File: src/rtl/ct_param_counter.sv
// ct_param_counter: up/down counter with load, programmable terminal value, wrap/saturate
// boundary handling, step size, enable prescaler and event/sticky-overflow flags.
module ct_param_counter #(
  parameter int DATA_WIDTH = 8,
  parameter int STEP_WIDTH = 4,
  parameter int PRESCALE   = 1
) (
  input  logic                  clk,
  input  logic                  rst_n,
  input  logic                  ld,
  input  logic [DATA_WIDTH-1:0] data,
  input  logic                  en,
  input  logic                  up_dn,
  input  logic                  sat_mode,
  input  logic [STEP_WIDTH-1:0] step,
  input  logic [DATA_WIDTH-1:0] max_val,
  input  logic                  clr_ovf,
  output logic [DATA_WIDTH-1:0] count,
  output logic                  evt,
  output logic                  at_term,
  output logic                  ovf_sticky
);
  localparam int NW = DATA_WIDTH + 1;
  localparam int PW = PRESCALE > 1 ? $clog2(PRESCALE) : 1;
  logic [PW-1:0]         r_pre;
  logic [DATA_WIDTH-1:0] r_count, w_nxt;
  logic                  r_evt, r_at_term, r_ovf;
  logic [NW-1:0]         w_step, w_cnt, w_max, w_sum, w_diff;
  logic                  w_pre_last, w_act, w_up_evt, w_dn_evt, w_evt;
  // Arithmetic is one bit wider than the count so neither the sum nor the borrow is lost.
  assign w_step     = NW'(step);
  assign w_cnt      = {1'b0, r_count};
  assign w_max      = {1'b0, max_val};
  assign w_sum      = w_cnt + w_step;
  assign w_diff     = w_cnt - w_step;
  assign w_pre_last = r_pre == PW'(PRESCALE - 1);
  assign w_act      = en && w_pre_last && step != '0;
  assign w_up_evt   = w_sum > w_max;
  assign w_dn_evt   = w_step > w_cnt;
  assign w_evt      = !ld && w_act && (up_dn ? w_up_evt : w_dn_evt);
  always_comb begin
    w_nxt = r_count;
    if (ld)
      w_nxt = data > max_val ? max_val : data;
    else if (w_act && up_dn)
      w_nxt = w_up_evt ? (sat_mode ? max_val : '0) : w_sum[DATA_WIDTH-1:0];
    else if (w_act)
      // a count left above a lowered max_val is pulled back into range without an event
      w_nxt = w_dn_evt ? (sat_mode ? '0 : max_val)
                       : (w_diff > w_max ? max_val : w_diff[DATA_WIDTH-1:0]);
  end
  always_ff @(posedge clk or negedge rst_n) begin
    if (!rst_n) begin
      r_pre     <= '0;
      r_count   <= '0;
      r_evt     <= 1'b0;
      r_at_term <= 1'b0;
      r_ovf     <= 1'b0;
    end else begin
      r_pre     <= ld ? '0 : en ? (w_pre_last ? '0 : r_pre + PW'(1)) : r_pre;
      r_count   <= w_nxt;
      r_evt     <= w_evt;
      r_at_term <= up_dn ? w_nxt == max_val : w_nxt == '0;
      r_ovf     <= w_evt | (r_ovf & ~clr_ovf);
    end
  end
  assign count      = r_count;
  assign evt        = r_evt;
  assign at_term    = r_at_term;
  assign ovf_sticky = r_ovf;
endmodule

File: config.mk
export PLATFORM = ihp-sg13g2
export DESIGN_NAME = ct_param_counter
export DESIGN_NICKNAME = d
export VERILOG_FILES = /design/src/rtl/ct_param_counter.sv
export SDC_FILE = /design/constraint.sdc
export NUM_CORES = 1
export LEC_CHECK = 0
export BUFFER_PORTS_ARGS = -buffer_cell sg13g2_buf_4
export CAP_MARGIN = 20
export CORE_ASPECT_RATIO = 0.8
export CORE_MARGIN = 20
export CORE_UTILIZATION = 25
export DETAILED_ROUTE_END_ITERATION = 10
export GPL_ROUTABILITY_DRIVEN = 0
export SKIP_CTS_REPAIR_TIMING = 1
export SYNTH_ARGS = -nofsm -noshare
export SYNTH_HDL_FRONTEND = slang
export SYNTH_SLANG_ARGS = --single-unit
export TNS_END_PERCENT = 5
File: constraint.sdc
create_clock -name clk -period 2.42 [get_ports clk]
set_input_delay 0.363 -clock clk [delete_from_list [all_inputs] [get_ports clk]]
set_output_delay 0.363 -clock clk [all_outputs]
set_load 0.02 [all_outputs]
File: ihp-sg13g2_excerpts/config.mk
# Some lines of ihp-sg13g2/config.mk
# The design's config.mk overrides what is set with ?=.
export DONT_USE_CELLS += \
sg13g2_lgcp_1 \
sg13g2_sighold \
sg13g2_slgcp_1 \
sg13g2_dfrbp_2
export IO_PLACER_V ?= Metal2
export IO_PLACER_H ?= Metal3
export CORE_MARGIN ?= 17.5
export PLACE_DENSITY ?= 0.65
export MIN_ROUTING_LAYER    ?= Metal2
export MAX_ROUTING_LAYER    ?= Metal5
File: ihp-sg13g2_excerpts/tech.lef
# Some lines of ihp-sg13g2/lef/sg13g2_tech.lef
LAYER Metal2
  TYPE ROUTING ;
  DIRECTION VERTICAL ;
  PITCH 0.48 ;
  WIDTH 0.20 ;
END Metal2
LAYER Metal3
  TYPE ROUTING ;
  DIRECTION HORIZONTAL ;
  PITCH 0.42 ;
  WIDTH 0.20 ;
END Metal3
LAYER Metal4
  TYPE ROUTING ;
  DIRECTION VERTICAL ;
  PITCH 0.48 ;
  WIDTH 0.20 ;
END Metal4
LAYER Metal5
  TYPE ROUTING ;
  DIRECTION HORIZONTAL ;
  PITCH 0.42 ;
  WIDTH 0.20 ;
END Metal5
# Some lines of ihp-sg13g2/lef/sg13g2_stdcell.lef
SITE CoreSite
  CLASS CORE ;
  SIZE 0.48 BY 3.78 ;
END CoreSite
File: ihp-sg13g2_excerpts/setRC.tcl
# Some lines of ihp-sg13g2/setRC.tcl
# kohm/um and pF/um, for estimates until the routed wires are extracted.
set_layer_rc -layer Metal2 -resistance 2.53519E-03 -capacitance 1.69121E-04
set_layer_rc -layer Metal3 -resistance 1.54329E-03 -capacitance 1.82832E-04
set_layer_rc -layer Metal4 -resistance 6.31424E-04 -capacitance 1.66454E-04
set_layer_rc -layer Metal5 -resistance 6.84051E-04 -capacitance 8.57431E-05
set_wire_rc -signal -resistance 2.07259E-03 -capacitance 1.73072E-04
set_wire_rc -clock -resistance 2.48603E-03 -capacitance 1.44812E-04
File: ihp-sg13g2_excerpts/cells.lib
/* An excerpt, not the whole library; the values are those that the flow read. It holds, for a
   selection of cell families, the type with the most instances after synthesis (run 1). Some cells
   of the worst setup path after layout (run 1) are included. Some of that path's arcs have their
   delay table, with only the index points near the path's slews and loads. Where several tables fit
   an arc's edges, the slowest sets its delay; tables that set no delay on this path are left out.
   The other tables are samples, cut to their first index points. Everything else is left out. */
/* ihp-sg13g2/lib/sg13g2_stdcell_typ_1p20V_25C.lib */
library (sg13g2_stdcell_typ_1p20V_25C) {
  delay_model : table_lookup;
  capacitive_load_unit (1,pf);
  leakage_power_unit : "1pW";
  time_unit : "1ns";
  voltage_unit : "1V";
  input_threshold_pct_fall : 50;
  input_threshold_pct_rise : 50;
  nom_temperature : 25;
  nom_voltage : 1.2;
  output_threshold_pct_fall : 50;
  output_threshold_pct_rise : 50;
  slew_lower_threshold_pct_fall : 20;
  slew_lower_threshold_pct_rise : 20;
  slew_upper_threshold_pct_fall : 80;
  slew_upper_threshold_pct_rise : 80;
  operating_conditions (sg13g2_stdcell_typ_1p20V_25C) {
    process : 1;
    temperature : 25;
    voltage : 1.2;
  }
  power_lut_template (POWER_7x7ds1) {
    variable_1 : input_transition_time;
    variable_2 : total_output_net_capacitance;
  }
  lu_table_template (TIMING_DELAY_7x7ds1) {
    variable_1 : input_net_transition;
    variable_2 : total_output_net_capacitance;
  }
  cell (sg13g2_a21oi_1) {
    area : 9.072;
    cell_leakage_power : 114.477;
    pin (Y) {
      direction : "output";
      function : "!((A1*A2)+B1)";
      internal_power () {
        related_pin : "B1";
        rise_power (POWER_7x7ds1) {
          index_1 ("0.0186, 0.0966, 0.174");
          index_2 ("0.001, 0.0234, 0.039");
          values ( \
            "0.00220478, 0.00264468, 0.0026041", \
            "0.00214634, 0.00240001, 0.00244723", \
            "0.00229774, 0.00232475, 0.00238325" \
          );
        }
      }
    }
    pin (A1) {
      direction : "input";
      capacitance : 0.00301392;
    }
    pin (A2) {
      direction : "input";
      capacitance : 0.00304949;
    }
    pin (B1) {
      direction : "input";
      capacitance : 0.00287829;
    }
  }
  cell (sg13g2_a221oi_1) {
    area : 14.5152;
    pin (Y) {
      direction : "output";
      function : "!((A1*A2)+(B1*B2)+C1)";
      timing () {
        related_pin : "B2";
        timing_sense : negative_unate;
        timing_type : combinational;
        when : "(A1 * !A2 * B1 * !C1)";
        cell_rise (TIMING_DELAY_7x7ds1) {
          index_1 ("0.0186, 0.0966, 0.174");
          index_2 ("0.001, 0.0234");
          values ( \
            "0.107336, 0.3069", \
            "0.136267, 0.33759", \
            "0.157489, 0.364341" \
          );
        }
      }
    }
    pin (A1) {
      direction : "input";
      capacitance : 0.00296655;
    }
    pin (A2) {
      direction : "input";
      capacitance : 0.00300247;
    }
    pin (B1) {
      direction : "input";
      capacitance : 0.00292453;
    }
    pin (B2) {
      direction : "input";
      capacitance : 0.00302059;
    }
    pin (C1) {
      direction : "input";
      capacitance : 0.0028559;
    }
  }
  cell (sg13g2_buf_1) {
    area : 7.2576;
    pin (X) {
      direction : "output";
      function : "A";
      timing () {
        related_pin : "A";
        timing_sense : positive_unate;
        timing_type : combinational;
        cell_rise (TIMING_DELAY_7x7ds1) {
          index_1 ("0.174, 0.3294");
          index_2 ("0.001, 0.0234");
          values ( \
            "0.103788, 0.170779", \
            "0.132908, 0.202704" \
          );
        }
      }
    }
    pin (A) {
      direction : "input";
      capacitance : 0.00226339;
    }
  }
  cell (sg13g2_inv_1) {
    area : 5.4432;
    cell_leakage_power : 63.0032;
    pin (Y) {
      direction : "output";
      function : "!(A)";
    }
    pin (A) {
      direction : "input";
      capacitance : 0.00286745;
    }
  }
  cell (sg13g2_nand2_1) {
    area : 7.2576;
    cell_leakage_power : 81.2456;
    pin (Y) {
      direction : "output";
      function : "!(A*B)";
    }
    pin (A) {
      direction : "input";
      capacitance : 0.00288593;
    }
    pin (B) {
      direction : "input";
      capacitance : 0.00297812;
    }
  }
  cell (sg13g2_nor2_1) {
    area : 7.2576;
    cell_leakage_power : 82.9235;
    pin (Y) {
      direction : "output";
      function : "!(A+B)";
    }
    pin (A) {
      direction : "input";
      capacitance : 0.00304068;
    }
    pin (B) {
      direction : "input";
      capacitance : 0.00291906;
    }
  }
  cell (sg13g2_nor3_1) {
    area : 9.072;
    pin (Y) {
      direction : "output";
      function : "!(A+B+C)";
      timing () {
        related_pin : "C";
        timing_sense : negative_unate;
        timing_type : combinational;
        cell_fall (TIMING_DELAY_7x7ds1) {
          index_1 ("0.0186, 0.0966");
          index_2 ("0.001, 0.0234");
          values ( \
            "0.0238641, 0.073307", \
            "0.0474234, 0.119443" \
          );
        }
      }
    }
    pin (A) {
      direction : "input";
      capacitance : 0.00301098;
    }
    pin (B) {
      direction : "input";
      capacitance : 0.00302226;
    }
    pin (C) {
      direction : "input";
      capacitance : 0.00289876;
    }
  }
  cell (sg13g2_o21ai_1) {
    area : 9.072;
    cell_leakage_power : 126.64;
    pin (Y) {
      direction : "output";
      function : "!((A1+A2)*B1)";
      timing () {
        related_pin : "A2";
        timing_sense : negative_unate;
        timing_type : combinational;
        cell_fall (TIMING_DELAY_7x7ds1) {
          index_1 ("0.0186, 0.0966, 0.174, 0.3294");
          index_2 ("0.001, 0.0234, 0.039");
          values ( \
            "0.0393224, 0.133673, 0.19786", \
            "0.0625656, 0.168741, 0.233757", \
            "0.0752713, 0.197652, 0.26575", \
            "0.0903018, 0.244209, 0.320506" \
          );
        }
      }
      internal_power () {
        related_pin : "B1";
        rise_power (POWER_7x7ds1) {
          index_1 ("0.0186, 0.0966, 0.174");
          index_2 ("0.001, 0.0234");
          values ( \
            "0.00172614, 0.00224959", \
            "0.00156982, 0.00200902", \
            "0.00172095, 0.00186158" \
          );
        }
      }
    }
    pin (A1) {
      direction : "input";
      capacitance : 0.00337155;
    }
    pin (A2) {
      direction : "input";
      capacitance : 0.0033406;
    }
    pin (B1) {
      direction : "input";
      capacitance : 0.00320963;
    }
  }
}
Yosys cells after proc, flatten, opt, wreduce, memory -nomap -nowiden
Index checks and enable logic that the tools add are counted.
{ "word_totals": {"ram_bits": 0, "reg_bits": 12, "wordCells": 40, "latchBits": 0, "romBits": 0, "memories": 0, "input_bits": 27, "out_inout_bits": 11} }
{ "op_classes": {"order_cmp": 4, "eq_ne": 1, "n_mux": 14, "div": 0, "n_reduce_logical": 9, "shifts": 0, "addsub": 3, "n_mul": 0, "n_bitwise": 4} }
{ "op_table": {"columns": ["op", "n"], "rows": [
  ["8-bit 2-to-1 mux", 9],
  ["9-bit by 8-bit > comparator with 1-bit output", 2],
  ["8-bit by 4-bit adder with 9-bit output", 1],
  ["8-bit by 4-bit subtractor with 9-bit output", 1],
  ["8-bit == test", 1],
  ["4-bit by 8-bit > comparator with 1-bit output", 1],
  ["8-bit > comparator", 1],
  ["8-bit logical NOT", 1],
  ["1-bit logical AND", 5],
  ["1-bit 2-to-1 mux", 5],
  ["4-bit nonzero test", 1],
  ["1-bit NOT", 2],
  ["2-bit nonzero test", 1],
  ["1-bit adder, second input constant", 1],
  ["1-bit AND", 1],
  ["1-bit logical NOT", 1],
  ["1-bit OR", 1]
]} }

Logic depth before layout (Yosys ltp)
Gate-level depths: netlist (run 1).
{ "depth": {"ltp_word": 9, "mapped_depth": 16, "mapped_depth_nobuf": 13} }

Least setup slack after synthesis (run 1)
No wires, ideal clock.
{ "synth_timing": {"path_kind": "input port to flip-flop", "startpoint": "in step[1]", "endpoint": "reg r_at_term, in the netlist at_term", "t_arrival_ns": 2.362, "path_buffers": 2, "required_ns": 2.303, "setup_slack_ns": -0.058, "setup_time_ns": 0.117, "path_stages": 15, "cell_sequence": "buf_4 nand2b_1 a221oi_1 o21ai_1 and2_1 buf_4 a221oi_1 a221oi_1 or2_1 a221oi_1 or3_1 o21ai_1 or4_1 nor4_2 a21o_1"} }
{ "synth_between": {"elab_chain_cells": 9, "elab_cells_between_ends": 17, "classes_between": "2 x add/sub; 3 x order compare; 1 x eq/ne; 7 x mux; 4 x reduce/logical"} }
{ "synth_rtl": {"columns": ["item", "line", "source"], "rows": [
  ["start: declaration", "15", "input logic [STEP_WIDTH-1:0] step,"],
  ["8-bit by 4-bit subtractor with 9-bit output", "35", "assign w_diff = w_cnt - w_step;"],
  ["9-bit by 8-bit > comparator with 1-bit output", "50", ": (w_diff > w_max ? max_val : w_diff[DATA_WIDTH-1:0]);"],
  ["8-bit 2-to-1 mux", "50", null],
  ["8-bit 2-to-1 mux", "49", "w_nxt = w_dn_evt ? (sat_mode ? '0 : max_val)"],
  ["8-bit 2-to-1 mux", "47", "else if (w_act)"],
  ["8-bit 2-to-1 mux (*)", "45", "else if (w_act && up_dn)"],
  ["8-bit 2-to-1 mux (*)", "43", "if (ld)"],
  ["net w_nxt[2]", "26", "logic [DATA_WIDTH-1:0] r_count, w_nxt;"],
  ["8-bit == test / 8-bit logical NOT (equally long branches)", "63", "r_at_term <= up_dn ? w_nxt == max_val : w_nxt == '0;"],
  ["1-bit 2-to-1 mux (*)", "63", null],
  ["end signal: assignment", "57", "r_at_term <= 1'b0;"],
  ["end signal: assignment", "63", null],
  ["end: declaration", "27", "logic r_evt, r_at_term, r_ovf;"]
]} }
The timed path passes the listed nets; every way through them passes the cells marked *.
A chain may end at the register's enable or synchronous reset.

Final worst setup path (run 1)
{ "layout_timing": {"startpoint": "in step[1]", "endpoint": "reg r_at_term, in the netlist at_term"} }
{ "layout_between": {"elab_chain_cells": 9, "elab_cells_between_ends": 17, "classes_between": "2 x add/sub; 3 x order compare; 1 x eq/ne; 7 x mux; 4 x reduce/logical"} }
{ "layout_rtl": {"columns": ["item", "line"], "rows": [
  ["8-bit by 4-bit subtractor with 9-bit output", "35"],
  ["9-bit by 8-bit > comparator with 1-bit output", "50"],
  ["8-bit 2-to-1 mux", "50"],
  ["8-bit 2-to-1 mux", "49"],
  ["8-bit 2-to-1 mux", "47"],
  ["8-bit 2-to-1 mux (*)", "45"],
  ["8-bit 2-to-1 mux (*)", "43"],
  ["8-bit == test / 8-bit logical NOT (equally long branches)", "63"],
  ["1-bit 2-to-1 mux (*)", "63"]
]} }
Mark *: on every way between the ends. The rest lies on a longest branch, timed or not.

Use of the excerpt's cells after synthesis (run 1)
{ "synth_cells_by_type": {"columns": ["cell_type", "n", "area_um2"], "rows": [
  ["o21ai_1", 48, 435.5],
  ["nor2_1", 42, 304.8],
  ["a21oi_1", 39, 353.8],
  ["nand2_1", 28, 203.2],
  ["inv_1", 27, 147.0],
  ["a221oi_1", 22, 319.3],
  ["buf_1", 15, 108.9],
  ["nor3_1", 13, 117.9],
  ["other types (27)", 164, 2312.9],
  ["total", 398, 4303.3]
]} }

Worst setup path after layout (run 1), arc by arc
Loads are pin plus wire capacitance. Wire resistance can move a delay away from a plain table lookup.
{ "layout_path_start": {"path_kind": "input port to flip-flop", "input_arrival_ns": 0.3630} }
{ "layout_arcs": {"columns": ["cell_type", "pins", "edges", "wire_delay_in_ns", "input_transition_ns", "output_load_pF", "arc_delay_ns"], "rows": [
  ["buf_16", "A -> X", "rise -> rise", 0.0002, 0.0003, 0.0292, 0.0526],
  ["nand2b_1", "B -> Y", "rise -> fall", 0.0003, 0.0202, 0.0074, 0.0654],
  ["a221oi_1", "B2 -> Y", "fall -> rise", 0.0001, 0.0565, 0.0132, 0.2310],
  ["o21ai_1", "A2 -> Y", "rise -> fall", 0.0002, 0.2248, 0.0092, 0.1284],
  ["buf_1", "A -> X", "fall -> fall", 0.0001, 0.0852, 0.0161, 0.1186],
  ["a21oi_2", "A2 -> Y", "fall -> rise", 0.0003, 0.0592, 0.0166, 0.1122],
  ["a221oi_1", "B1 -> Y", "rise -> fall", 0.0002, 0.1016, 0.0039, 0.0922],
  ["a221oi_1", "B1 -> Y", "fall -> rise", 0.0000, 0.0883, 0.0044, 0.1500],
  ["buf_2", "A -> X", "rise -> rise", 0.0000, 0.1241, 0.0146, 0.1233],
  ["o21ai_1", "A2 -> Y", "rise -> fall", 0.0002, 0.0436, 0.0130, 0.0991],
  ["buf_1", "A -> X", "fall -> fall", 0.0001, 0.0930, 0.0035, 0.0903],
  ["a221oi_1", "B1 -> Y", "fall -> rise", 0.0000, 0.0235, 0.0138, 0.2116],
  ["buf_1", "A -> X", "rise -> rise", 0.0002, 0.2308, 0.0065, 0.1312],
  ["nor3_1", "C -> Y", "rise -> fall", 0.0001, 0.0427, 0.0031, 0.0364],
  ["a221oi_1", "C1 -> Y", "fall -> rise", 0.0000, 0.0481, 0.0038, 0.0922],
  ["nand4_1", "D -> Y", "rise -> fall", 0.0000, 0.1195, 0.0044, 0.1419],
  ["nor4_1", "D -> Y", "fall -> rise", 0.0000, 0.0886, 0.0061, 0.1552],
  ["a21o_1", "A2 -> X", "rise -> rise", 0.0001, 0.1642, 0.0054, 0.1530]
]} }
{ "layout_capture": {"t_arrival_ns": 2.5498, "required_ns": 2.4274, "setup_slack_ns": -0.1224} }

==> results of run 1 <==
worst max-delay path, delay by kind of cell:
family / cells / cell delay (ns)
AOI/OAI and AO/OA: 9 / 1.26
buffers and inverters: 5 / 0.51
and+or+nand+nor: 4 / 0.41
through the flow:
stage,cells,utilization,setup slack (ns),cell area (µm²)
6_report,550,0.345,-0.122,5720
3_5_place_dp,526,0.324,-0.220,5390
3_3_place_gp,526,0.324,-0.141,5390
5_1_grt,550,0.345,-0.231,5720
4_1_cts,530,0.329,-0.150,5460
2_1_floorplan,398,-,-0.0148,4300
synthesized netlist by cell type, types with 5 or more instances:
cell      instances  area [µm²]
o21ai_1          48         435
nor2_1           42         305
a21oi_1          39         354
nand2_1          28         203
inv_1            27         147
a221oi_1         22         319
nand2b_1         19         172
nand3_1          16         145
buf_1            15         109
nor3_1           13         118
a22oi_1          12         130
and2_1           12         109
a21o_1           11         140
dfrbpq_1         11         539
xnor2_1          11         160
buf_4            10         145
nor2b_1           9        81.6
nor4_1            6        65.3
or3_1             6        76.2
buf_2             5        45.4
nand4_1           5        54.4
power by group through the flow:
stage	clock network (mW)	registers [mW]	logic (mW)
after floorplan	0	0.318	0.523
after global placement	0	0.324	0.841
after detailed placement	0	0.323	0.861
after CTS	0.140	0.322	0.863
after global routing	0.147	0.329	1.05
final	0.139	0.325	0.975
area by class of cell:
class	count	share of cell area
clock inverters	1	0.000951
clock buffers	3	0.0124
repair buffers	181	0.289
flip-flops and latches	11	0.0951
multi-input cells	326	0.576
inverters	28	0.0269
sequential cells by signal, summed over array words and instances, names as in the netlist:
signal	flops
at_term	1
ovf_sticky	1
evt	1
count	8
cells by family (layout without fill, tap and decap cells):
family	after synthesis	count (layout)	share of synthesized area
muxes	3	3	0.0126
xor gates and xnor gates	12	12	0.0405
AOI/OAI and AO/OA	133	133	0.324
DFF	11	11	0.125
buffers and inverters	61	213	0.122
and+or+nand+nor	178	178	0.376
worst max path at each step:
| stage | from | slack (ns) | to | cells after the start |
|---|---|---|---|---|
| 2_1_floorplan | step[1] | -0.01 | at_term$_DFF_PN0_ | 15 |
| 3_3_place_gp | step[1] | -0.14 | at_term$_DFF_PN0_ | 15 |
| 3_5_place_dp | step[1] | -0.22 | at_term$_DFF_PN0_ | 15 |
| 4_1_cts | count[1]$_DFF_PN0_ | -0.15 | at_term$_DFF_PN0_ | 14 |
| 5_1_grt | count[1]$_DFF_PN0_ | -0.23 | at_term$_DFF_PN0_ | 17 |
| 6_report | step[1] | -0.12 | at_term$_DFF_PN0_ | 18 |
layer usage:
| metal | vias to the layer above | GRT usage | routed length (µm) |
|---|---|---|---|
| Metal3 | 183 | 0.117 | 7210 |
| Metal1 | 1732 | - | - |
| Metal2 | 1592 | 0.135 | 6090 |
| Metal5 | - | 0 | 48 |
| Metal4 | 4 | 0 | 1010 |
==> PnR_summary.wiki, run 1 <==
{| class="wikitable"
! Metric !! Value
|-
| Result of the run || finished, violations left
|-
| Violated checks || negative setup slack
|-
| Number of antenna violations at the first check in global routing || 0
|-
| Unrepaired setup endpoints after global routing || yes
|-
| Starting density of the core || 0.259
|-
| Minimum setup slack in the final design || -0.122 ns
|-
| Most frequent cells in the layout || buf_1, o21ai_1, nor2_1
|-
| LEAKAGE || 697 nW
|-
| Pin slew with the least headroom to its limit || 0.293 ns
|-
| Part of the total power dissipated in the clock network || 0.096
|-
| Maximum operating frequency || 393 MHz
|-
| Final worst-path cycle share || 1.05
|-
| Number of cells produced by synthesis || 398
|-
| Maximum count of clock buffers along a single path || 2
|-
| Final setup TNS || -0.122 ns
|-
| Sequential cell area || 544 µm²
|-
| Clock root buffer || buf_8
|-
| Critical path endpoint category || flip-flop
|-
| Number of filler cells placed in the layout || 1,162
|-
| Clock buffers created by TritonCTS || 3
|-
| Leading register cell type out of synthesis || dfrbpq_1
|-
| Logic gate share of total power || 0.678
|-
| Switching share of total power || 0.433
|-
| Synthesis Warnings || 1
|-
| Pins Over Slew Limit || 0
|-
| Sequential share of power || 0.226
|-
| Number of H-tree branching levels || 1
|-
| Number of inserted diodes || 0
|-
| Worst slew margin relative to its limit || 0.883
|-
| Power Density || 251 mW/mm²
|-
| Clock-pin slew reported for the worst setup and hold paths after clock tree synthesis || 0.03 ns
|-
| Most common cell after layout, fill and taps aside || buf_1
|-
| Crit start category || input pin
|-
| Number of unique standard cell types used by synthesis || 35
|-
| Total number of nets in the final design || 578
|-
| Post-synth net total || 425
|-
| Yosys reg bits || 11
|-
| Max-fanout violation count || 0
|-
| Multi-input combinational cell area || 0.00330 mm²
|-
| Maximum number of pins on one net before global-route repair || 9
|-
| Die Width || 187 µm
|-
| Post-synthesis cell area || 0.00430 mm²
|-
| Floorplan core area || 0.0166 mm²
|-
| Seq/Total Area, Yosys || 0.125
|-
| Post-route minimum period || 2.54 ns
|-
| Data arrival time of the worst path || 2.55 ns
|-
| Largest fanout of any net on the critical path || 6
|-
| Type of the setup path with the least slack || input pin to flip-flop
|-
| Clk Latency, worst-skew pair || 0.13 ns
|-
| Critical R2R Launch || count[1]$_DFF_PN0_
|-
| Path depth of the worst reg2reg path || 17
|-
| Tapcells inserted || 0
|-
| Worst reg2reg setup slack || -0.11 ns
|-
| Sink count of the clock tree || 11
|-
| Global-route congestion overflow total || 0
|-
| Final count of hold timing violations || 0
|-
| Final routed wirelength across all metal layers || 14,400 µm
|-
| Share of cells above drive strength 1 || 0.147
|-
| Post-Syn Area per Cell || 10.8 µm²
|-
| DP HPWL || 12,000 µm
|-
| Power Internal || 0.815 mW
|-
| Terminating pin of the worst hold path || ovf_sticky$_DFF_PN0_
|-
| Overall die area || 0.0294 mm²
|-
| Fin Hold WS || 0.305 ns
|-
| Maximum cell stage delay along the critical path || 0.23 ns
|-
| DRC violations left || 0
|-
| Global router's overall resource usage || 0.0628
|-
| Via count of the routed design || 3,511
|-
| Classification of the worst-slack hold path || flip-flop to flip-flop
|-
| Required time worst endpoint || 2.43 ns
|-
| Endpoint of the worst register-to-register path || at_term$_DFF_PN0_
|-
| Crit path max-delay cell type || a221oi_1
|-
| Top-level I/O count || 38
|-
| Total power || 1.44 mW
|-
| Most frequent CP cell || a221oi_1
|-
| Max Clock Skew || 0.000628 ns
|-
| Switching component of the power || 0.623 mW
|-
| Cells along the critical path || buf_16 -> nand2b_1 -> a221oi_1 -> o21ai_1 -> buf_1 -> a21oi_2 -> a221oi_1 -> a221oi_1 -> buf_2 -> o21ai_1 -> buf_1 -> a221oi_1 -> buf_1 -> nor3_1 -> a221oi_1 -> nand4_1 -> nor4_1 -> a21o_1
|-
| Die outline height || 157 µm
|-
| Peak ir drop on the vdd network || 3350 µV
|-
| Area growth, synth to finish || 33.0%
|-
| Number of core rows || 30
|-
| Routed length per instance || 26.1 µm
|-
| DRT antenna net count || 0
|-
| Final setup vio count || 1
|-
| First-pass GRT wire length || 21,500 µm
|-
| Via count normalized by instance count || 6.38
|-
| Initial DRC Count || 208
|-
| Maximum Capacitance Violations || 0
|-
| Clock tree from TritonCTS || done
|-
| Number of stages on the worst hold path || 2
|-
| Vias in the first global route || 3,337
|-
| Hold path startpoint || ovf_sticky$_DFF_PN0_
|-
| Detailed-router iteration count before antenna repair || 5
|-
| Quantity of I/O buffers inserted on ports || 37
|}
(Power assumes the default switching activity.)
==> run 2, diff against run 1 <==
- CORE_UTILIZATION: 25 -> 55
- PLACE_DENSITY: default -> 0.79
==> run 2 against run 1 <==
Effect of this change: the flow still finishes with violations (negative setup slack); first-iteration DRC count is 45% higher; register-to-register slack worse by 0.05 ns; clock power is 33% lower; maximum frequency is 1.3% lower; critical endpoint unchanged; largest cell class unchanged; largest power group unchanged.
==> PnR_summary.wiki, run 2 (synthesis gave the netlist of run 1 again) <==
{| class="wikitable"
! Metric !! Value
|-
| LEAKAGE || 141 nW (was 697 nW)
|-
| Final cell count without fillers || 542 (was 550)
|-
| First-pass GRT wire length || 20,500 µm (was 21,500 µm)
|-
| Crit path capture || at_term$_DFF_PN0_ (unchanged)
|-
| Largest fanout of any net on the critical path || 3 (was 6)
|-
| Final setup vio count || 2 (was 1)
|-
| Logic gate share of total power || 0.713 (was 0.678)
|-
| Overall die area || 0.0165 mm² (was 0.0294 mm²)
|-
| Global Route Metal2 Usage || 0.245 (was 0.135)
|-
| Number of inserted diodes || 0 (unchanged)
|-
| Vias in the first global route || 3,365 (was 3,337)
|-
| Global-route congestion overflow total || 0 (unchanged)
|-
| Violated checks || negative setup slack (unchanged)
|-
| Power Density || 243 mW/mm² (was 251 mW/mm²)
|-
| Path depth of the worst reg2reg path || 17 (unchanged)
|-
| DRC violations left || 0 (unchanged)
|-
| Post-Place Cell Area || 0.00526 mm² (was 0.00539 mm²)
|-
| Critical path endpoint category || flip-flop (unchanged)
|-
| Starting density of the core || 0.579 (was 0.259)
|-
| Total number of cells along the worst setup path || 17 (was 18)
|-
| Worst slew margin relative to its limit || 0.892 (was 0.883)
|-
| Clock tree from TritonCTS || done (unchanged)
|-
| Clock-pin slew reported for the worst setup and hold paths after clock tree synthesis || 0.05 ns (was 0.03 ns)
|-
| Clock root buffer || buf_4 (was buf_8)
|-
| Crit path max-delay cell type || a221oi_1 (unchanged)
|-
| Floorplan core area || 0.00744 mm² (was 0.0166 mm²)
|-
| DP HPWL || 10,700 µm (was 12,000 µm)
|-
| Data arrival time of the worst path || 2.64 ns (was 2.55 ns)
|-
| GR Util Metal3 || 0.180 (was 0.117)
|-
| Global routing usage on Metal4 || 0.00718 (was 0)
|-
| Number of core rows || 20 (was 30)
|-
| Area growth, synth to finish || 33.7% (was 33.0%)
|-
| Kind of cell adding the most delay to the critical path || compound AO/OA/AOI/OAI gates (unchanged)
|-
| Crit start category || flip-flop (was input pin)
|-
| Pin slew with the least headroom to its limit || 0.270 ns (was 0.293 ns)
|-
| Number of H-tree branching levels || 1 (unchanged)
|-
| Endpoint of the worst register-to-register path || at_term$_DFF_PN0_ (unchanged)
|-
| Final worst-path cycle share || 1.06 (was 1.05)
|-
| Max-fanout violation count || 0 (unchanged)
|-
| Global router's overall resource usage || 0.106 (was 0.0628)
|-
| Peak ir drop on the vdd network || 3120 µV (was 3350 µV)
|-
| Switching component of the power || 0.632 mW (was 0.623 mW)
|-
| Detailed-router iteration count before antenna repair || 5 (unchanged)
|-
| Clk Latency, worst-skew pair || 0.18 ns (was 0.13 ns)
|-
| Maximum Capacitance Violations || 0 (unchanged)
|-
| Via count normalized by instance count || 6.86 (was 6.38)
|-
| Cells along the critical path || nand2b_1 -> a221oi_1 -> buf_2 -> o21ai_1 -> buf_2 -> buf_1 -> a21oi_2 -> a221oi_1 -> a221oi_1 -> o21ai_1 -> a221oi_1 -> buf_2 -> nand3_1 -> o21ai_1 -> o21ai_1 -> nor4_2 -> a21o_1 (was buf_16 -> nand2b_1 -> a221oi_1 -> o21ai_1 -> buf_1 -> a21oi_2 -> a221oi_1 -> a221oi_1 -> buf_2 -> o21ai_1 -> buf_1 -> a221oi_1 -> buf_1 -> nor3_1 -> a221oi_1 -> nand4_1 -> nor4_1 -> a21o_1)
|-
| Classification of the worst-slack hold path || flip-flop to flip-flop (unchanged)
|-
| Die Width || 139 µm (was 187 µm)
|-
| Final routed wirelength across all metal layers || 14,100 µm (was 14,400 µm)
|-
| Switching share of total power || 0.451 (was 0.433)
|-
| Cells after DPL || 508 (was 526)
|-
| Maximum operating frequency || 388 MHz (was 393 MHz)
|-
| Type of the setup path with the least slack || flip-flop to flip-flop (was input pin to flip-flop)
|-
| Post-route cell area || 0.00575 mm² (was 0.00572 mm²)
|-
| Top-level I/O count || 38 (unchanged)
|-
| Power Internal || 0.769 mW (was 0.815 mW)
|-
| Post-route minimum period || 2.58 ns (was 2.54 ns)
|-
| Critical R2R Launch || count[1]$_DFF_PN0_ (unchanged)
|-
| Sequential share of power || 0.221 (was 0.226)
|-
| Maximum count of clock buffers along a single path || 2 (unchanged)
|-
| Maximum cell stage delay along the critical path || 0.29 ns (was 0.23 ns)
|-
| Crit path buf inv count || 4 (was 5)
|-
| Via count of the routed design || 3,716 (was 3,511)
|-
| Unrepaired setup endpoints after global routing || yes (unchanged)
|-
| Minimum setup slack in the final design || -0.157 ns (was -0.122 ns)
|-
| Final count of hold timing violations || 0 (unchanged)
|-
| Number of antenna violations at the first check in global routing || 0 (unchanged)
|-
| Clock buffers created by TritonCTS || 3 (unchanged)
|-
| Crit path from || count[1]$_DFF_PN0_ (was step[1])
|-
| Number of flip-flops under the largest register name || 8 (unchanged)
|-
| Worst reg2reg setup slack || -0.16 ns (was -0.11 ns)
|-
| Part of the total power dissipated in the clock network || 0.067 (was 0.096)
|-
| Tapcells inserted || 0 (unchanged)
|-
| DRT antenna net count || 0 (unchanged)
|-
| Initial DRC Count || 301 (was 208)
|-
| Sink count of the clock tree || 11 (unchanged)
|-
| Quantity of I/O buffers inserted on ports || 37 (unchanged)
|-
| Result of the run || finished, violations left (unchanged)
|-
| Most common cell after layout, fill and taps aside || buf_1 (unchanged)
|-
| Max Clock Skew || 0.00938 ns (was 0.000628 ns)
|-
| Pins Over Slew Limit || 0 (unchanged)
|-
| Total number of nets in the final design || 570 (was 578)
|-
| Routed length per instance || 26.0 µm (was 26.1 µm)
|-
| Share of cells above drive strength 1 || 0.151 (was 0.147)
|-
| Required time worst endpoint || 2.49 ns (was 2.43 ns)
|-
| Highest-utilization routing layer at the global route stage || Metal2 (unchanged)
|-
| Maximum number of pins on one net before global-route repair || 9 (unchanged)
|-
| Most frequent cells in the layout || buf_1, o21ai_1, nor2_1, buf_4, a21oi_1 (was buf_1, o21ai_1, nor2_1)
|-
| Die outline height || 119 µm (was 157 µm)
|}
## run 2: cell count changes in the layout (fill, tap and decap cells not counted), sizes merged
cell	delta
buf	-8
## run 2: worst min-delay path by stage
| stage | startpoint | end | slack, ns | cells past startpoint |
|---|---|---|---|---|
| after floorplan | ovf_sticky$_DFF_PN0_ | ovf_sticky$_DFF_PN0_ | 0.33 | 2 |
| after global placement | ovf_sticky$_DFF_PN0_ | ovf_sticky$_DFF_PN0_ | 0.30 | 2 |
| after detailed placement | ovf_sticky$_DFF_PN0_ | ovf_sticky$_DFF_PN0_ | 0.30 | 2 |
| after CTS | ovf_sticky$_DFF_PN0_ | ovf_sticky$_DFF_PN0_ | 0.31 | 2 |
| after global routing | ovf_sticky$_DFF_PN0_ | ovf_sticky$_DFF_PN0_ | 0.33 | 2 |
| final | ovf_sticky$_DFF_PN0_ | ovf_sticky$_DFF_PN0_ | 0.31 | 2 |
## run 2: metal layers
metal   vias to the layer above  wire, µm
Metal5                        -        81
Metal4                       11      1570
Metal3                      309      6500
Metal2                     1683      5920
Metal1                     1713         -
## run 2: power groups by stage
stage | combinational (mW) | sequential, mW | clock [mW]
floorplan | 0.523 | 0.318 | 0
global placement | 0.813 | 0.305 | 0
detailed placement | 0.835 | 0.306 | 0
CTS | 0.842 | 0.303 | 0.0920
global route | 1.07 | 0.312 | 0.101
finish | 0.998 | 0.309 | 0.0932
## run 2: area by class of cell
cell class                      instances  area, µm²
Sequential cell                        11        544
Multi-Input combinational cell        326       3300
Clock inverter                          1       5.44
Fill cell                             371       1690
Inverter                               28        154
Clock buffer                            3       43.5
Timing Repair Buffer                  173       1700
## run 2: per-stage QoR
| step | setup WS [ns] | hold slack [ns] | util | setup TNS, ns | power (mW) |
|---|---|---|---|---|---|
| floorplan | -0.0148 | 0.334 | - | -0.0148 | 0.841 |
| finish | -0.157 | 0.309 | 0.773 | -0.167 | 1.40 |
| CTS | -0.188 | 0.312 | 0.714 | -0.224 | 1.24 |
| global placement | -0.324 | 0.298 | 0.707 | -0.635 | 1.12 |
| detailed placement | -0.318 | 0.298 | 0.707 | -0.660 | 1.14 |
| global route | -0.314 | 0.331 | 0.773 | -0.841 | 1.48 |
## run 2: tightest hold or removal path, stage by stage (launching register included)
cell,delay [ns]
dfrbpq_1,0.18
nand2b_1,0.05
nand2b_1,0.05
==> run 3, diff against run 2 <==
- CTS_BUF_LIST: default -> sg13g2_buf_8
==> run 3 against run 2 <==
Effect of this change: the flow still finishes with violations (negative setup slack); cell count shrank 0.74%; routed wire length shrank 4.6%; sequential power shrank 1%; clock power grew 56%; global-route usage grew 0.073 points; clock skew shrank 0.0048 ns; sequential share of layout area is essentially flat; combinational power shrank 3.8%; critical path depth shrank 2; first-iteration DRC count shrank 12%; non-clock buffer count shrank 4; via count shrank 3.7%; largest cell class unchanged; largest power group unchanged.
==> PnR_summary.wiki, run 3 (synthesis gave the netlist of run 1 again) <==
{| class="wikitable"
! Metric !! Value
|-
| Multi-input combinational cell area || 0.00329 mm² (was 0.00330 mm²)
|-
| Kind of cell adding the most delay to the critical path || compound AO/OA/AOI/OAI gates (unchanged)
|-
| Sink count of the clock tree || 11 (unchanged)
|-
| DRC violations left || 0 (unchanged)
|-
| DP HPWL || 10,700 µm (unchanged)
|-
| End-of-flow core utilization || 0.767 (was 0.773)
|-
| Path depth of the worst reg2reg path || 14 (was 17)
|-
| Type of the setup path with the least slack || input pin to flip-flop (was flip-flop to flip-flop)
|-
| Share of cells above drive strength 1 || 0.147 (was 0.151)
|-
| First-pass GRT wire length || 20,600 µm (was 20,500 µm)
|-
| Most frequent cells in the layout || buf_1, o21ai_1, nor2_1 (was buf_1, o21ai_1, nor2_1, buf_4, a21oi_1)
|-
| Final setup vio count || 1 (was 2)
|-
| Peak ir drop on the vdd network || 3340 µV (was 3120 µV)
|-
| DRT antenna net count || 0 (unchanged)
|-
| Crit path from || step[1] (was count[1]$_DFF_PN0_)
|-
| Result of the run || finished, violations left (unchanged)
|-
| Maximum number of pins on one net before global-route repair || 9 (unchanged)
|-
| Maximum operating frequency || 386 MHz (was 388 MHz)
|-
| LEAKAGE || 142 nW (was 141 nW)
|-
| Critical path endpoint category || flip-flop (unchanged)
|-
| Number of inserted diodes || 0 (unchanged)
|-
| Maximum Capacitance Violations || 0 (unchanged)
|-
| Violated checks || negative setup slack (unchanged)
|-
| Most common cell after layout, fill and taps aside || buf_1 (unchanged)
|-
| Worst reg2reg setup slack || -0.16 ns (about the same)
|-
| Maximum cell stage delay along the critical path || 0.29 ns (about the same)
|-
| Max-fanout violation count || 0 (unchanged)
|-
| Pins Over Slew Limit || 0 (unchanged)
|-
| Clock root buffer || buf_8 (was buf_4)
|-
| Data arrival time of the worst path || 2.61 ns (was 2.64 ns)
|-
| Post-route minimum period || 2.59 ns (was 2.58 ns)
|-
| Quantity of I/O buffers inserted on ports || 37 (unchanged)
|-
| Total number of cells along the worst setup path || 15 (was 17)
|-
| Unrepaired setup endpoints after global routing || yes (unchanged)
|-
| Max Clock Skew || 0.00462 ns (was 0.00938 ns)
|-
| Power Density || 247 mW/mm² (was 243 mW/mm²)
|-
| Crit path capture || at_term$_DFF_PN0_ (unchanged)
|-
| Most frequent CP cell || a21o_1
|-
| Detailed-router iteration count before antenna repair || 5 (unchanged)
|-
| Clock tree from TritonCTS || done (unchanged)
|-
| Number of H-tree branching levels || 1 (unchanged)
|-
| Die Width || 139 µm (unchanged)
|-
| Number of core rows || 20 (unchanged)
|-
| Number of flip-flops under the largest register name || 8 (unchanged)
|-
| Initial DRC Count || 264 (was 301)
|-
| Clock buffers created by TritonCTS || 3 (unchanged)
|-
| Cells after DPL || 508 (unchanged)
|-
| Vias in the first global route || 3,369 (was 3,365)
|-
| Via count normalized by instance count || 6.65 (was 6.86)
|-
| Number of filler cells placed in the layout || 378 (was 371)
|-
| Sequential cell area || 539 µm² (was 544 µm²)
|-
| Final count of hold timing violations || 0 (unchanged)
|-
| Crit path max-delay cell type || or4_1 (was a221oi_1)
|-
| Cells along the critical path || buf_16 -> buf_16 -> a22oi_1 -> or4_1 -> a21o_1 -> a221oi_1 -> nand4_1 -> a21oi_2 -> o21ai_1 -> a21o_1 -> a221oi_1 -> a22oi_1 -> or4_1 -> nor4_2 -> a21o_1 (was nand2b_1 -> a221oi_1 -> buf_2 -> o21ai_1 -> buf_2 -> buf_1 -> a21oi_2 -> a221oi_1 -> a221oi_1 -> o21ai_1 -> a221oi_1 -> buf_2 -> nand3_1 -> o21ai_1 -> o21ai_1 -> nor4_2 -> a21o_1)
|-
| Starting density of the core || 0.579 (unchanged)
|-
| Crit path buf inv count || 2 (was 4)
|-
| Floorplan core area || 0.00744 mm² (unchanged)
|-
| Clock-pin slew reported for the worst setup and hold paths after clock tree synthesis || 0.03 ns (was 0.05 ns)
|-
| Total number of nets in the final design || 566 (was 570)
|-
| Fin Hold WS || 0.306 ns (was 0.309 ns)
|-
| Maximum count of clock buffers along a single path || 2 (unchanged)
|-
| Clk Latency, worst-skew pair || 0.13 ns (was 0.18 ns)
|-
| Worst slew margin relative to its limit || 0.904 (was 0.892)
|-
| Critical R2R Launch || count[1]$_DFF_PN0_ (unchanged)
|-
| Global router's overall resource usage || 0.106 (about the same)
|-
| Crit start category || input pin (was flip-flop)
|-
| Classification of the worst-slack hold path || flip-flop to flip-flop (unchanged)
|-
| Endpoint of the worst register-to-register path || at_term$_DFF_PN0_ (unchanged)
|-
| Routed length per instance || 24.9 µm (was 26.0 µm)
|-
| Area growth, synth to finish || 32.6% (was 33.7%)
|-
| Largest fanout of any net on the critical path || 5 (was 3)
|-
| Via count of the routed design || 3,579 (was 3,716)
|-
| Final routed wirelength across all metal layers || 13,400 µm (was 14,100 µm)
|-
| Pin slew with the least headroom to its limit || 0.240 ns (was 0.270 ns)
|-
| Overall die area || 0.0165 mm² (unchanged)
|-
| Required time worst endpoint || 2.43 ns (was 2.49 ns)
|-
| Global-route congestion overflow total || 0 (unchanged)
|-
| Top-level I/O count || 38 (unchanged)
|-
| Final cell count without fillers || 538 (was 542)
|-
| Minimum setup slack in the final design || -0.171 ns (was -0.157 ns)
|-
| Die outline height || 119 µm (unchanged)
|-
| Final worst-path cycle share || 1.07 (was 1.06)
|-
| Number of antenna violations at the first check in global routing || 0 (unchanged)
|-
| Tapcells inserted || 0 (unchanged)
|}
[run 3: cell count changes in the layout (fill, tap and decap cells not counted), sizes merged]
cell,previous run,this run
buf,176,172
[run 3: worst min-delay path by stage]
stage | startpoint | to | slack (ns) | cells after the start
3_3_place_gp | ovf_sticky$_DFF_PN0_ | ovf_sticky$_DFF_PN0_ | 0.30 | 2
6_report | ovf_sticky$_DFF_PN0_ | ovf_sticky$_DFF_PN0_ | 0.31 | 2
2_1_floorplan | ovf_sticky$_DFF_PN0_ | ovf_sticky$_DFF_PN0_ | 0.33 | 2
4_1_cts | ovf_sticky$_DFF_PN0_ | ovf_sticky$_DFF_PN0_ | 0.31 | 2
3_5_place_dp | ovf_sticky$_DFF_PN0_ | ovf_sticky$_DFF_PN0_ | 0.30 | 2
5_1_grt | ovf_sticky$_DFF_PN0_ | ovf_sticky$_DFF_PN0_ | 0.33 | 2
[run 3: worst min-delay path: stages (launching register included)]
cell	delay (ns)
dfrbpq_1	0.18
nand2b_1	0.05
nand2b_1	0.05
[run 3: power breakdown]
| part | internal (mW) | switching, mW |
|---|---|---|
| combinational | 0.418 | 0.541 |
| clock | 0.0927 | 0.0524 |
| sequential | 0.285 | 0.0202 |
| total | 0.796 | 0.614 |
[run 3: final cells by class]
cell class / instances / area share
clock buffers: 3 / 0.0124
clock inverters: 1 / 0.000954
inverters: 28 / 0.0273
multi-input cells: 326 / 0.577
flip-flops and latches: 11 / 0.0944
repair buffers: 169 / 0.288
[run 3: per-layer routing]
metal / global-route usage / wire length, µm / part of all wire / up-vias
Metal1: - / - / - / 1707
Metal2: 0.249 / 5680 / 0.42 / 1613
Metal3: 0.181 / 6320 / 0.47 / 241
Metal4: 0.00546 / 1280 / 0.095 / 18
Metal5: 0 / 137 / 0.010 / -
[run 3: per-stage QoR]
stage                     setup TNS (ns)  power (mW)  setup slack (ns)  cell area [µm²]
after global placement            -0.635        1.12            -0.324             5260
final                             -0.171        1.41            -0.171             5710
after CTS                         -0.241        1.29            -0.197             5340
after floorplan                  -0.0148       0.841           -0.0148             4300
after global routing              -0.566        1.50            -0.275             5710
after detailed placement          -0.660        1.14            -0.318             5260
